`config.mk`:
```
export PLATFORM = ihp-sg13g2
export DESIGN_NAME = risc_exec_unit
export DESIGN_NICKNAME = d
export VERILOG_FILES = /design/src/rtl/risc_exec_pkg.sv /design/src/rtl/risc_exec_unit_divider.sv /design/src/rtl/risc_exec_unit.sv
export SDC_FILE = /design/constraint.sdc
export NUM_CORES = 1
export LEC_CHECK = 0
export BUFFER_PORTS_ARGS = -buffer_cell sg13g2_buf_2
export CORE_MARGIN = 22
export CORE_UTILIZATION = 35
export CTS_CLUSTER_SIZE = 5
export DETAILED_ROUTE_END_ITERATION = 12
export PLACE_DENSITY = 0.57
export SLEW_MARGIN = 20
export SYNTH_ARGS = -nofsm -noshare
export SYNTH_HDL_FRONTEND = slang
export SYNTH_SLANG_ARGS = --single-unit
```
`constraint.sdc`:
```
create_clock -name clk -period 4.9 [get_ports clk]
set_clock_uncertainty 0.15 [all_clocks]
set_input_delay 1.225 -clock clk [delete_from_list [all_inputs] [get_ports clk]]
set_output_delay 1.225 -clock clk [all_outputs]
set_load 0.01 [all_outputs]
```
`src/rtl/risc_exec_pkg.sv`:
```
// Shared definitions for the RISC execution core: opcodes, FSM states and
// instruction-field decode usable at any register-address width.
package risc_exec_pkg;

    localparam logic [3:0] OP_ADD = 4'h0;
    localparam logic [3:0] OP_SUB = 4'h1;
    localparam logic [3:0] OP_MUL = 4'h2;
    localparam logic [3:0] OP_DIV = 4'h3;
    localparam logic [3:0] OP_AND = 4'h4;
    localparam logic [3:0] OP_OR  = 4'h5;
    localparam logic [3:0] OP_XOR = 4'h6;
    localparam logic [3:0] OP_NOT = 4'h7;
    localparam logic [3:0] OP_LDI = 4'h8;
    localparam logic [3:0] OP_REM = 4'h9;

    typedef enum logic [1:0] {
        ST_IDLE = 2'd0,
        ST_DIV  = 2'd1,
        ST_DONE = 2'd2
    } state_e;

    // Fields are held at their widest supported size; callers slice to REG_AW/DATA_W.
    typedef struct packed {
        logic [3:0]  op;
        logic [7:0]  rd;
        logic [7:0]  rs1;
        logic [7:0]  rs2;
        logic [31:0] imm;
    } instr_fields_t;

    function automatic instr_fields_t decode_instr(input logic [63:0] instr,
                                                   input int          instr_w,
                                                   input int          reg_aw);
        instr_fields_t f;
        logic [63:0]   fmask;
        logic [63:0]   imask;
        fmask = (64'd1 << reg_aw) - 64'd1;
        imask = (64'd1 << (instr_w - 4 - 2 * reg_aw)) - 64'd1;
        f.op  = 4'((instr >> (instr_w - 4)) & 64'hF);
        f.rd  = 8'((instr >> (instr_w - 4 - reg_aw)) & fmask);
        f.rs1 = 8'((instr >> (instr_w - 4 - 2 * reg_aw)) & fmask);
        f.rs2 = 8'((instr >> (instr_w - 4 - 3 * reg_aw)) & fmask);
        f.imm = 32'(instr & imask);
        return f;
    endfunction

endpackage

```
`src/rtl/risc_exec_unit_divider.sv`:
```
// Restoring sequential divider: one quotient bit per cycle, W iterations total.
// The first iteration is folded into the start cycle so results settle W edges after start.
module risc_seq_divider #(
    parameter int W = 16
) (
    input  logic         clk,
    input  logic         reset_n,
    input  logic         start,
    input  logic [W-1:0] dividend,
    input  logic [W-1:0] divisor,
    output logic         busy,
    output logic         done,
    output logic [W-1:0] quotient,
    output logic [W-1:0] remainder
);
    localparam int CW = $clog2(W + 1);

    logic [W-1:0]  rem_q, rem_d, quo_q, quo_d, dvs_q, dvs_d;
    logic [CW-1:0] cnt_q, cnt_d;
    logic          busy_q, busy_d, done_q, done_d;
    logic [W-1:0]  rem_in, quo_in, dvs_in, step_rem, step_quo;
    logic [W:0]    trial;

    always_comb begin
        rem_in   = start ? '0 : rem_q;
        quo_in   = start ? dividend : quo_q;
        dvs_in   = start ? divisor : dvs_q;
        trial    = {rem_in, quo_in[W-1]} - {1'b0, dvs_in};
        // A negative trial restores the shifted partial remainder.
        step_rem = trial[W] ? {rem_in[W-2:0], quo_in[W-1]} : trial[W-1:0];
        step_quo = {quo_in[W-2:0], ~trial[W]};

        rem_d  = rem_q;
        quo_d  = quo_q;
        dvs_d  = dvs_q;
        cnt_d  = cnt_q;
        busy_d = busy_q;
        done_d = 1'b0;
        if (start) begin
            rem_d  = step_rem;
            quo_d  = step_quo;
            dvs_d  = divisor;
            cnt_d  = CW'(W - 1);
            busy_d = 1'b1;
        end else if (busy_q) begin
            rem_d = step_rem;
            quo_d = step_quo;
            cnt_d = cnt_q - CW'(1);
            if (cnt_q == CW'(1)) begin
                busy_d = 1'b0;
                done_d = 1'b1;
            end
        end
    end

    always_ff @(posedge clk or negedge reset_n) begin
        if (!reset_n) begin
            rem_q  <= '0;
            quo_q  <= '0;
            dvs_q  <= '0;
            cnt_q  <= '0;
            busy_q <= 1'b0;
            done_q <= 1'b0;
        end else begin
            rem_q  <= rem_d;
            quo_q  <= quo_d;
            dvs_q  <= dvs_d;
            cnt_q  <= cnt_d;
            busy_q <= busy_d;
            done_q <= done_d;
        end
    end

    assign busy      = busy_q;
    assign done      = done_q;
    assign quotient  = quo_q;
    assign remainder = rem_q;

endmodule

```
`src/rtl/risc_exec_unit.sv`:
```
// Parametrised RISC execution core: register file, single-cycle ALU and a sequenced divider.
// Optional hardware multiplier enabled by defining RISC_EXEC_HW_MUL_EN.
module risc_exec_unit
    import risc_exec_pkg::*;
#(
    parameter int DATA_W   = 16,
    parameter int NUM_REGS = 4,
    parameter int INSTR_W  = 16
) (
    input  logic               clk,
    input  logic               reset_n,
    input  logic [INSTR_W-1:0] instr,
    input  logic               instr_valid,
    output logic               instr_ready,
    output logic [DATA_W-1:0]  result,
    output logic               result_valid,
    output logic               zero_flag,
    output logic               carry_flag,
    output logic               div_done_flag,
    output logic               div_zero_flag,
    output logic               illegal_flag
);
    localparam int REG_AW = $clog2(NUM_REGS);

    state_e                          state_q, state_d;
    logic [NUM_REGS-1:0][DATA_W-1:0] rf_q, rf_d;
    logic [DATA_W-1:0]               result_q, result_d;
    logic                            result_valid_q, result_valid_d;
    logic                            zero_q, zero_d, carry_q, carry_d;
    logic                            div_done_q, div_done_d, div_zero_q, div_zero_d;
    logic                            illegal_q, illegal_d;
    logic [REG_AW-1:0]               rd_pend_q, rd_pend_d;
    logic                            rem_sel_q, rem_sel_d;

    instr_fields_t     fields;
    logic [3:0]        op;
    logic [REG_AW-1:0] rd, rs1, rs2, wr_rd;
    logic [DATA_W-1:0] a, b, imm_ext, wr_val, quo, rem;
    logic              wr, wr_carry, div_start, div_busy, div_fin;
    logic              unused_sig;

    assign fields     = decode_instr(64'(instr), INSTR_W, REG_AW);
    assign op         = fields.op;
    assign rd         = fields.rd[REG_AW-1:0];
    assign rs1        = fields.rs1[REG_AW-1:0];
    assign rs2        = fields.rs2[REG_AW-1:0];
    assign imm_ext    = DATA_W'(fields.imm);
    assign a          = rf_q[rs1];
    assign b          = rf_q[rs2];
    assign unused_sig = ^{fields, div_busy};

`ifdef RISC_EXEC_HW_MUL_EN
    logic [2*DATA_W-1:0] product;
    assign product = {{DATA_W{1'b0}}, a} * {{DATA_W{1'b0}}, b};
`endif

    risc_seq_divider #(.W(DATA_W)) u_div (
        .clk       (clk),
        .reset_n   (reset_n),
        .start     (div_start),
        .dividend  (a),
        .divisor   (b),
        .busy      (div_busy),
        .done      (div_fin),
        .quotient  (quo),
        .remainder (rem)
    );

    always_comb begin
        state_d        = state_q;
        rf_d           = rf_q;
        result_d       = result_q;
        result_valid_d = 1'b0;
        zero_d         = zero_q;
        carry_d        = carry_q;
        div_done_d     = div_done_q;
        div_zero_d     = div_zero_q;
        illegal_d      = illegal_q;
        rd_pend_d      = rd_pend_q;
        rem_sel_d      = rem_sel_q;
        div_start      = 1'b0;
        wr             = 1'b0;
        wr_rd          = rd;
        wr_val         = '0;
        wr_carry       = 1'b0;

        case (state_q)
            ST_IDLE: begin
                if (instr_valid) begin
                    div_done_d = 1'b0;
                    div_zero_d = 1'b0;
                    illegal_d  = 1'b0;
                    case (op)
                        OP_ADD: begin
                            wr = 1'b1;
                            {wr_carry, wr_val} = {1'b0, a} + {1'b0, b};
                        end
                        OP_SUB: begin
                            wr       = 1'b1;
                            wr_val   = a - b;
                            wr_carry = (a < b);
                        end
`ifdef RISC_EXEC_HW_MUL_EN
                        OP_MUL: begin
                            wr       = 1'b1;
                            wr_val   = product[DATA_W-1:0];
                            wr_carry = |product[2*DATA_W-1:DATA_W];
                        end
`endif
                        OP_DIV, OP_REM: begin
                            // Divide-by-zero completes at once without touching the divider.
                            if (b == '0) begin
                                wr         = 1'b1;
                                wr_val     = (op == OP_DIV) ? '1 : a;
                                div_zero_d = 1'b1;
                                div_done_d = 1'b1;
                            end else begin
                                div_start = 1'b1;
                                rd_pend_d = rd;
                                rem_sel_d = (op == OP_REM);
                                state_d   = ST_DIV;
                            end
                        end
                        OP_AND: begin wr = 1'b1; wr_val = a & b;   end
                        OP_OR:  begin wr = 1'b1; wr_val = a | b;   end
                        OP_XOR: begin wr = 1'b1; wr_val = a ^ b;   end
                        OP_NOT: begin wr = 1'b1; wr_val = ~a;      end
                        OP_LDI: begin wr = 1'b1; wr_val = imm_ext; end
                        default: begin
                            illegal_d      = 1'b1;
                            result_valid_d = 1'b1;
                        end
                    endcase
                end
            end
            ST_DIV: begin
                if (div_fin) state_d = ST_DONE;
            end
            ST_DONE: begin
                wr         = 1'b1;
                wr_rd      = rd_pend_q;
                wr_val     = rem_sel_q ? rem : quo;
                div_done_d = 1'b1;
                state_d    = ST_IDLE;
            end
            default: state_d = ST_IDLE;
        endcase

        if (wr) begin
            rf_d[wr_rd]    = wr_val;
            result_d       = wr_val;
            zero_d         = (wr_val == '0);
            carry_d        = wr_carry;
            result_valid_d = 1'b1;
        end
    end

    always_ff @(posedge clk or negedge reset_n) begin
        if (!reset_n) begin
            state_q        <= ST_IDLE;
            rf_q           <= '0;
            result_q       <= '0;
            result_valid_q <= 1'b0;
            zero_q         <= 1'b0;
            carry_q        <= 1'b0;
            div_done_q     <= 1'b0;
            div_zero_q     <= 1'b0;
            illegal_q      <= 1'b0;
            rd_pend_q      <= '0;
            rem_sel_q      <= 1'b0;
        end else begin
            state_q        <= state_d;
            rf_q           <= rf_d;
            result_q       <= result_d;
            result_valid_q <= result_valid_d;
            zero_q         <= zero_d;
            carry_q        <= carry_d;
            div_done_q     <= div_done_d;
            div_zero_q     <= div_zero_d;
            illegal_q      <= illegal_d;
            rd_pend_q      <= rd_pend_d;
            rem_sel_q      <= rem_sel_d;
        end
    end

    assign instr_ready   = (state_q == ST_IDLE);
    assign result        = result_q;
    assign result_valid  = result_valid_q;
    assign zero_flag     = zero_q;
    assign carry_flag    = carry_q;
    assign div_done_flag = div_done_q;
    assign div_zero_flag = div_zero_q;
    assign illegal_flag  = illegal_q;

endmodule

```
==> summary.md, run 1 <==
| Metric | Value |
|---|---|
| Initial antenna violation count | 0 |
| GRT busiest layer | Metal2 |
| Comb pwr share | 35.7% |
| Final setup fails | 0 |
| Die height | 281 um |
| GRT Metal2 Usage | 17.4% |
| Worst hold path type | register to register |
| Violated checks | fanout limit |
| Setup TNS Final | 0 ns |
| F_max | 227 MHz |
| Relative slew slack | 75.3% |
| TritonCTS clock tree | done |
| Min-delay src | u_div.done |
| CP arrival | 4.49 ns |
| Worst setup EP type | register |
| Diodes inserted | 0 |
| YS warnings | 1 |
| FF-to-FF End | u_div.remainder[1] |
| Worst slew pin tran | 0.618 ns |
| Core Footprint | 55300 um2 |
| Setup crit start kind | input pin |
| Initial Utilization | 35.4% |
| Setup crit start | instr[6] |
| P_sw | 1.85 mW |
| Fin crit period | 4.41 ns |
| Peak supply drop | 0.00456 V |
| Final design utilization | 38.6% |
| Setup bufs post-CTS | 0 |
| Metal3 Use GR | 12.6% |
| Vias | 9537 |
| Final slew viol count | 0 |
| Hold slack | 0.135 ns |
| GP Congestion | 0.496 |
| Maximum number of pins on one net before global-route repair | 17 |
| Flop2flop setup slack | 1.58 ns |
| Switching Share | 31.0% |
| Post-Syn Nets | 1291 |
| Port buffer count | 41 |
| Max Cap Viol | 0 |
| PnR worst setup slack | 0.491 ns |
| CTS buffer count | 49 |
| Dpl hpwl | 35100 um |
| Cell internal pwr | 4.13 mW |
| Clk pwr share | 23.9% |
| Row count | 62 |
| First-pass GRT wire length | 68100 um |
| Reg2reg path depth | 17 |
| Reg2Reg Launch Point | rf_q[60] |
| Status | finished, violations left |
| Final hold vios | 0 |
| Clk sinks | 146 |
| Setup crit end | u_div.remainder[1] |
| Synth Register Bits | 146 |
| Share of layout cells above drive strength 1 | 7.42% |
| Vias per cell | 6.94 |
| Hold Buf Count CTS | 0 |
| Die ar. | 78700 um2 |
| Area grow syn2layout | 8.94% |
| Vias in the first global route | 9835 |
| Pwr Total | 5.99 mW |
| RSZ-0062 raised after global routing | no |
| Mapped Area | 19600 um2 |
| Tot GR Track Use | 7.46% |
| Power Density | 281 nW/um2 |
| Max-fanout violation count | 1 |
| Total Routed Length | 44200 um |
| Distinct cells, synth | 35 |
| Critical path data required time | 4.98 ns |
| Clock Latency Late Sink | 0.38 ns |
| CP Class | input pin to register |
| Worst-path clk slew | 0.03 ns |
| H-tree lvl count | 5 |
| Crit-path max FO | 8 |
| Die X | 281 um |
| Cells after Synth | 1272 |
| Clk root buf | buf_8 |
| # IOs | 42 |
| Drt wl/cell | 32.2 um |
| CTS max path bufs | 3 |
| DRC viols | 0 |
| Register area share after synthesis | 36.5% |
| Final net count | 1382 |
| DRT antenna net count | 0 |
| Place WS | 0.129 ns |
| Pre-Repair DR Iteration Count | 5 |
| Period utilisation layout | 90.0% |
| Metal4 Resource Use GR | 0.265% |
| Grt total ovfl | 0 |
| Syn_area_per_cell | 15.4 um2 |
| Leak Pwr | 2240 nW |
| N_taps | 0 |
| Reg power frac | 40.3% |
| First-iteration detailed-routing DRC count | 504 |
| # resized after CTS | 0 |
## registers in the layout, summed over array words and instances (netlist names), 2 cells and up
register	count
result	16
u_div.quotient	16
u_div.cnt_q	5
rf_q	64
u_div.remainder	16
state_q	2
rd_pend_q	2
u_div.dvs_q	16
## worst max-delay path: stages
cell      delay, ns
buf_2          0.15
buf_2          0.21
mux4_1         0.33
nor2_1         0.28
and4_1         0.27
a21o_1         0.22
buf_1          0.17
mux2_1         0.20
a221oi_1       0.17
nand2_1        0.09
a21oi_1        0.09
or2_1          0.09
a21oi_1        0.03
a221oi_1       0.31
buf_2          0.22
buf_2          0.13
nand2_1        0.07
xor2_1         0.11
a221oi_1       0.12
## cell usage in the layout (no fill, tap or decap)
master,synthesis,final
nor4_2,1,1
nor3_2,2,2
nand3_1,30,30
buf_1,102,124
buf_8,1,33
inv_1,37,51
buf_16,2,16
xnor2_1,30,30
a22oi_1,32,32
nand3b_1,5,5
nor2_1,105,105
dfrbpq_1,146,146
nor4_1,10,10
or4_1,4,4
inv_2,1,1
mux2_1,110,110
and3_1,10,10
o21ai_1,137,137
nor3_1,24,24
nand2b_1,38,38
a21oi_1,67,67
nand4_1,4,4
a21oi_2,2,2
mux4_1,32,32
nor2b_1,24,24
a21o_1,32,32
or3_1,4,4
and2_1,34,34
a221oi_1,41,41
xor2_1,26,26
or2_1,25,25
and4_1,3,3
buf_2,13,46
buf_4,13,1
nand2_1,125,125
## cells in the mapped netlist, drive strengths merged
cell	number	share of area (%)
a22oi	32	1.8
a21o	32	2.1
nor4	11	0.67
and3	10	0.65
or2	25	1.2
or4	4	0.30
nand2b	38	1.8
and2	34	1.6
and4	3	0.22
nand4	4	0.22
nor3	26	1.3
a21oi	69	3.3
xnor2	30	2.2
mux4	32	6.2
dfrbpq	146	37
nor2b	24	1.1
nand3b	5	0.32
nand3	30	1.4
xor2	26	1.9
inv	38	1.1
nand2	125	4.6
nor2	105	3.9
or3	4	0.26
mux2	110	10
a221oi	41	3.0
buf	131	5.9
o21ai	137	6.3
## routing by layer
layer	wire length [um]	up-vias	share of wire (%)
Metal1	-	4802	-
Metal2	22100	4481	50
Metal3	20700	249	47
Metal4	1380	5	3.1
Metal5	23	-	0.052
## how the worst min path moves through the flow
stage | end | slack, ns | depth (start not counted)
after floorplan | state_q[1] | 0.10 | 2
after CTS | div_zero_flag | 0.14 | 2
after global routing | div_zero_flag | 0.16 | 2
after global placement | div_zero_flag | 0.13 | 2
after detailed placement | state_q[1] | 0.13 | 2
final | state_q[1] | 0.13 | 2
## stage by stage
step	instance area, um2	std cells
floorplan	19600	1272
global route	21300	1375
global placement	19800	1312
CTS	21300	1375
finish	21300	1375
detailed placement	19800	1312
## layout make-up
cell class	instances	area (um2)
multi-input combinational	957	11100
timing repair buffer	171	1330
inverter	38	209
clock buffer	49	1500
fill	3466	34000
sequential	146	7150
clock inverter	14	76.2
## logic make-up (layout without fill, tap and decap cells)
kind of cell / Yosys count / in the layout / share of synthesized area, %
AND/OR/NAND/NOR: 448 / 448 / 19.4
AO/OA/AOI/OAI: 311 / 311 / 16.5
buffers and inverters: 169 / 272 / 6.99
flip-flops: 146 / 146 / 36.5
multiplexers: 142 / 142 / 16.4
XOR/XNOR: 56 / 56 / 4.15
## power by group through the flow
stage	clock network (mW)	logic [mW]	registers, mW
3_5_place_dp	0	2.11	2.43
3_3_place_gp	0	2.09	2.43
5_1_grt	1.49	2.37	2.46
4_1_cts	1.44	2.13	2.42
2_1_floorplan	0	1.70	2.34
6_report	1.43	2.14	2.41
Note: power is estimated with default switching activity, not from simulation.
==> run 2, diff against run 1 <==
--- a/config.mk
+++ b/config.mk
@@ -11,6 +11,7 @@
 export CTS_CLUSTER_SIZE = 5
 export DETAILED_ROUTE_END_ITERATION = 12
 export PLACE_DENSITY = 0.57
+export REMOVE_ABC_BUFFERS = 1
 export SLEW_MARGIN = 20
 export SYNTH_ARGS = -nofsm -noshare
 export SYNTH_HDL_FRONTEND = slang
==> summary.md, run 2 (same netlist as run 1, synthesis figures left out) <==
| Metric | Value |
|---|---|
| Commonest non-fill, non-tap cell in the layout | dfrbpq_1 |
| Area grow syn2layout | 8.74% |
| Dpl hpwl | 34700 um (-1.2%) |
| Largest register FFs | 64 (unchanged) |
| Status | finished, violations left |
| Die X | 281 um (unchanged) |
| N_taps | 0 (unchanged) |
| Grt total ovfl | 0 (unchanged) |
| Clk pwr share | 24.0% (about the same) |
| Worst-path clk slew | 0.03 ns (about the same) |
| CP Class | input pin to register |
| Vias per cell | 6.97 (+0.48%) |
| Setup bufs post-CTS | 0 (unchanged) |
| DRC viols | 0 (unchanged) |
| Total Routed Length | 44500 um (+0.47%) |
| Switching Share | 31.1% (+0.15 points) |
| Share of layout cells above drive strength 1 | 7.22% (-0.20 points) |
| Max Cap Viol | 0 (unchanged) |
| Die height | 281 um (unchanged) |
| TritonCTS clock tree | done |
| Final setup fails | 0 (unchanged) |
| Reg power frac | 40.2% (about the same) |
| Vias in the first global route | 9789 (-0.47%) |
| Area after DPL | 19700 um2 (-0.20%) |
| Register area | 7150 um2 (unchanged) |
| Pre-Repair DR Iteration Count | 4 (-1) |
| Tot GR Track Use | 7.49% (+0.033 points) |
| Setup TNS Final | 0 ns (unchanged) |
| DRT antenna net count | 0 (unchanged) |
| Drt wl/cell | 32.4 um (+0.76%) |
| # resized after CTS | 0 (unchanged) |
| Detailed-routing wirelength on Metal2 | 22200 um (+0.45%) |
| Initial antenna violation count | 0 (unchanged) |
| # fillers | 3485 (+0.55%) |
| Period utilisation layout | 90.5% (+0.57 points) |
| Cell internal pwr | 4.13 mW (about the same) |
| Diodes inserted | 0 (unchanged) |
| CP arrival | 4.53 ns (+0.04 ns) |
| Final net count | 1378 (-0.29%) |
| F_max | 225 MHz (-0.63%) |
| Maximum number of pins on one net before global-route repair | 17 (unchanged) |
| Initial Utilization | 35.4% (unchanged) |
| Setup crit start kind | input pin |
| Worst setup EP type | register |
| WL Metal4 | 1360 um (-1.3%) |
| P_sw | 1.87 mW (+0.68%) |
| Die ar. | 78700 um2 (unchanged) |
| Core Footprint | 55300 um2 (unchanged) |
| CTS buffer count | 49 (unchanged) |
| GP Congestion | 0.496 (+0.10%) |
| Vias | 9555 (+0.19%) |
| Relative slew slack | 72.6% (-2.7 points) |
| Leak Pwr | 2240 nW (about the same) |
| Critical path data required time | 4.99 ns (about the same) |
| Pwr Total | 6.00 mW (+0.20%) |
| Largest Register | rf_q |
| Post-route cell area | 21300 um2 (-0.19%) |
| Row count | 62 (unchanged) |
| Worst slew pin tran | 0.687 ns (+0.0687 ns) |
| Most frequent cells in the layout | dfrbpq_1, o21ai_1, nand2_1 |
| Violated checks | fanout limit |
| Footprint of the multi-input gates | 11100 um2 (unchanged) |
| Clk root buf | buf_8 |
| Power Density | 282 nW/um2 (+0.38%) |
| Fin crit period | 4.44 ns (+0.0278 ns) |
| Final slew viol count | 0 (unchanged) |
| Worst hold path type | register to register |
| # IOs | 42 (unchanged) |
| Final hold vios | 0 (unchanged) |
| Clk sinks | 146 (unchanged) |
| First-iteration detailed-routing DRC count | 462 (-8.3%) |
| RSZ-0062 raised after global routing | no |
| H-tree lvl count | 5 (unchanged) |
| Hold Buf Count CTS | 0 (unchanged) |
| CTS max path bufs | 3 (unchanged) |
| Port buffer count | 41 (unchanged) |
| Max-fanout violation count | 1 (unchanged) |
| Crit-path max FO | 8 (unchanged) |
| Comb pwr share | 35.7% (about the same) |
| Metal3 wire len | 20800 um (+0.46%) |
| Final design utilization | 38.5% (-0.072 points) |
| Clock Latency Late Sink | 0.38 ns (about the same) |
| Peak supply drop | 0.00426 V (-6.6%) |
| First-pass GRT wire length | 68300 um (+0.31%) |
## run 2: changes by cell type in the layout (fill, tap and decap cells not counted), sizes merged
| cell | previous run | this run |
|---|---|---|
| buf | 220 | 216 |
## run 2: area by class of cell
class,instances,share of cell area (%)
multi-input cells,957,52.0
flip-flops and latches,146,33.6
clock buffers,49,7.06
repair buffers,167,6.07
inverters,38,0.980
clock inverters,14,0.358
## run 2: critical path, stage by stage
cell and delay, ns:
buf_2 0.17, buf_2 0.26, mux4_1 0.31, nor3_1 0.26, and4_1 0.30, a21oi_1 0.18
or4_1 0.24, o21ai_1 0.18, o21ai_1 0.25, o21ai_1 0.18, nand3_1 0.10, a221oi_1 0.16
buf_1 0.21, buf_1 0.17, nor2_1 0.13, a22oi_1 0.13, o21ai_1 0.07
## run 2: final timing paths
path                            start                   to  slack, ns  depth (start not counted)
max                          instr[6]   u_div.remainder[6]       0.46                         17
max reg2reg                  rf_q[33]             rf_q[15]       1.51                         15
max in group asynchronous     reset_n             rf_q[32]       2.60                          5
min                        u_div.done           state_q[1]       0.12                          2
min in group asynchronous     reset_n  u_div.remainder[13]       1.13                          2
min reg2reg                u_div.done           state_q[1]       0.12                          2
## run 2: stage by stage
stage          std cells  hold slack [ns]  setup slack (ns)
4_1_cts             1371            0.132             0.563
3_3_place_gp        1308            0.122             0.227
6_report            1371            0.123             0.463
5_1_grt             1371            0.151             0.242
3_5_place_dp        1308            0.125             0.170
2_1_floorplan       1141            0.102            -0.536
## run 2: per-layer routing
layer	up-vias	global-route usage (%)	share of wire (%)
Metal2	4545	17.8	50
Metal3	197	12.6	47
Metal1	4805	-	-
Metal4	8	0.177	3.1
Metal5	-	0	0.12
## run 2: power by group through the flow
stage | sequential (mW) | combinational, mW | clock, mW
after CTS | 2.42 | 2.13 | 1.45
after global routing | 2.46 | 2.36 | 1.52
after global placement | 2.43 | 2.09 | 0
after floorplan | 2.38 | 1.53 | 0
after detailed placement | 2.43 | 2.12 | 0
final | 2.41 | 2.14 | 1.44
==> run 3, diff against run 2 <==
==> constraint.sdc (replaced) <==
create_clock -name clk -period 4.55 [get_ports clk]
set_clock_uncertainty 0.15 [all_clocks]
set_input_delay 1.1375 -clock clk [delete_from_list [all_inputs] [get_ports clk]]
set_output_delay 1.1375 -clock clk [all_outputs]
set_load 0.01 [all_outputs]
==> summary.md, run 3 (same netlist as run 1, synthesis figures left out) <==
| Metric | Value |
|---|---|
| DRT antenna net count | 0 (unchanged) |
| Fin crit period | 4.25 ns |
| Row count | 62 (unchanged) |
| N_taps | 0 (unchanged) |
| Total Routed Length | 44900 um (+1.1%) |
| Commonest non-fill, non-tap cell in the layout | dfrbpq_1 |
| RSZ-0062 raised after global routing | no |
| Share of layout cells above drive strength 1 | 7.57% (+0.35 points) |
| Vias | 9680 (+1.3%) |
| Vias in the first global route | 10054 (+2.7%) |
| Core Footprint | 55300 um2 (unchanged) |
| Setup TNS Final | 0 ns (unchanged) |
| Area grow syn2layout | 9.38% |
| Power Density | 302 nW/um2 (+7.1%) |
| Grt total ovfl | 0 (unchanged) |
| Final setup fails | 0 (unchanged) |
| Clk sinks | 146 (unchanged) |
| Maximum number of pins on one net before global-route repair | 17 (unchanged) |
| Status | finished, violations left |
| Dpl hpwl | 35100 um (+1.2%) |
| Final slew viol count | 0 (unchanged) |
| # IOs | 42 (unchanged) |
| Critical path data required time | 4.64 ns (-0.35 ns) |
| Relative slew slack | 70.6% (-2.0 points) |
| Pre-Repair DR Iteration Count | 5 (+1) |
| CTS max path bufs | 3 (unchanged) |
| Worst slew pin tran | 0.738 ns (+0.0510 ns) |
| Die height | 281 um (unchanged) |
| Max Cap Viol | 0 (unchanged) |
| Largest register FFs | 64 (unchanged) |
| Clock Latency Late Sink | 0.38 ns (about the same) |
| Final hold vios | 0 (unchanged) |
| First-iteration detailed-routing DRC count | 586 (+27%) |
| Max-fanout violation count | 1 (unchanged) |
| Clk root buf | buf_8 |
| Violated checks | fanout limit |
| F_max | 235 MHz |
| Crit-path max FO | 8 (unchanged) |
| Initial Utilization | 35.4% (unchanged) |
| TritonCTS clock tree | done |
| Drt wl/cell | 32.4 um (about the same) |
| Setup crit start kind | input pin |
| Period utilisation layout | 93.4% |
| Port buffer count | 41 (unchanged) |
| GP Congestion | 0.475 (-4.3%) |
| # resized after CTS | 0 (unchanged) |
| Worst setup EP type | register |
| Vias per cell | 6.98 (+0.14%) |
| Die X | 281 um (unchanged) |
| Final net count | 1394 (+1.2%) |
| DRC viols | 0 (unchanged) |
| Leak Pwr | 2230 nW (-0.46%) |
| Worst hold path type | register to register |
| Diodes inserted | 0 (unchanged) |
| Tot GR Track Use | 7.62% (+0.13 points) |
| Peak supply drop | 0.00515 V (+21%) |
| Initial antenna violation count | 0 (unchanged) |
| Hold Buf Count CTS | 0 (unchanged) |
| Most frequent cells in the layout | dfrbpq_1, o21ai_1, buf_1 |
| First-pass GRT wire length | 69800 um (+2.2%) |
| CP Class | input pin to register |
| CP arrival | 4.34 ns (-0.19 ns) |
| Largest Register | rf_q |
| Hold slack | 0.139 ns (+0.0161 ns) |
| Worst-path clk slew | 0.03 ns (about the same) |
| CTS buffer count | 49 (unchanged) |
| Setup bufs post-CTS | 0 (unchanged) |
| H-tree lvl count | 5 (unchanged) |
| Die ar. | 78700 um2 (unchanged) |
-- run 3: worst paths after layout --
kind / slack [ns] / cells past startpoint / to / startpoint
max in group asynchronous: 2.31 / 5 / u_div.dvs_q[4] / reset_n
hold reg to reg: 0.14 / 2 / div_zero_flag / div_zero_flag
hold / removal: 0.14 / 2 / div_zero_flag / div_zero_flag
setup / recovery: 0.30 / 18 / u_div.remainder[3] / instr[6]
setup reg to reg: 1.29 / 16 / u_div.remainder[3] / rf_q[41]
min in group asynchronous: 0.91 / 1 / u_div.quotient[12] / reset_n
-- run 3: metal layers --
metal / GRT usage (%) / vias to the layer above / wire length [um]
Metal4: 0.359 / 2 / 2120
Metal5: 0 / - / 32
Metal2: 18.1 / 4560 / 22100
Metal1: - / 4837 / -
Metal3: 12.6 / 281 / 20700
-- run 3: layout make-up --
cell class,count,area (um2)
flip-flops and latches,146,7150
multi-input cells,957,11100
inverters,38,209
repair buffers,183,1420
clock buffers,49,1500
clock inverters,14,76.2
fillers,3516,33900
-- run 3: where the power goes --
part | switching, mW | internal, mW
sequential | 0.249 | 2.35
clock | 0.492 | 1.05
combinational | 1.27 | 1.05
total | 2.01 | 4.45
-- run 3: worst max-delay path: stages --
cell	delay, ns
buf_2	0.16
buf_2	0.22
mux4_1	0.32
nor2_1	0.19
and4_1	0.28
a21oi_1	0.14
buf_1	0.15
a221oi_1	0.17
o21ai_1	0.15
o21ai_1	0.35
o21ai_1	0.15
and2_1	0.10
a221oi_1	0.16
buf_1	0.20
buf_1	0.16
nor2_1	0.11
a22oi_1	0.12
o21ai_1	0.07
-- run 3: metrics by stage --
step                total power [mW]  util [%]  std cells  cell area [um2]  setup slack, ns
finish                          6.46      38.7       1387            21400            0.300
global route                    6.83      38.7       1387            21400           0.0174
CTS                             6.47      38.7       1387            21400            0.329
detailed placement              4.91      35.9       1324            19800          -0.0638
global placement                4.88      35.9       1324            19800           0.0868
floorplan                       4.21         -       1141            18400           -0.798
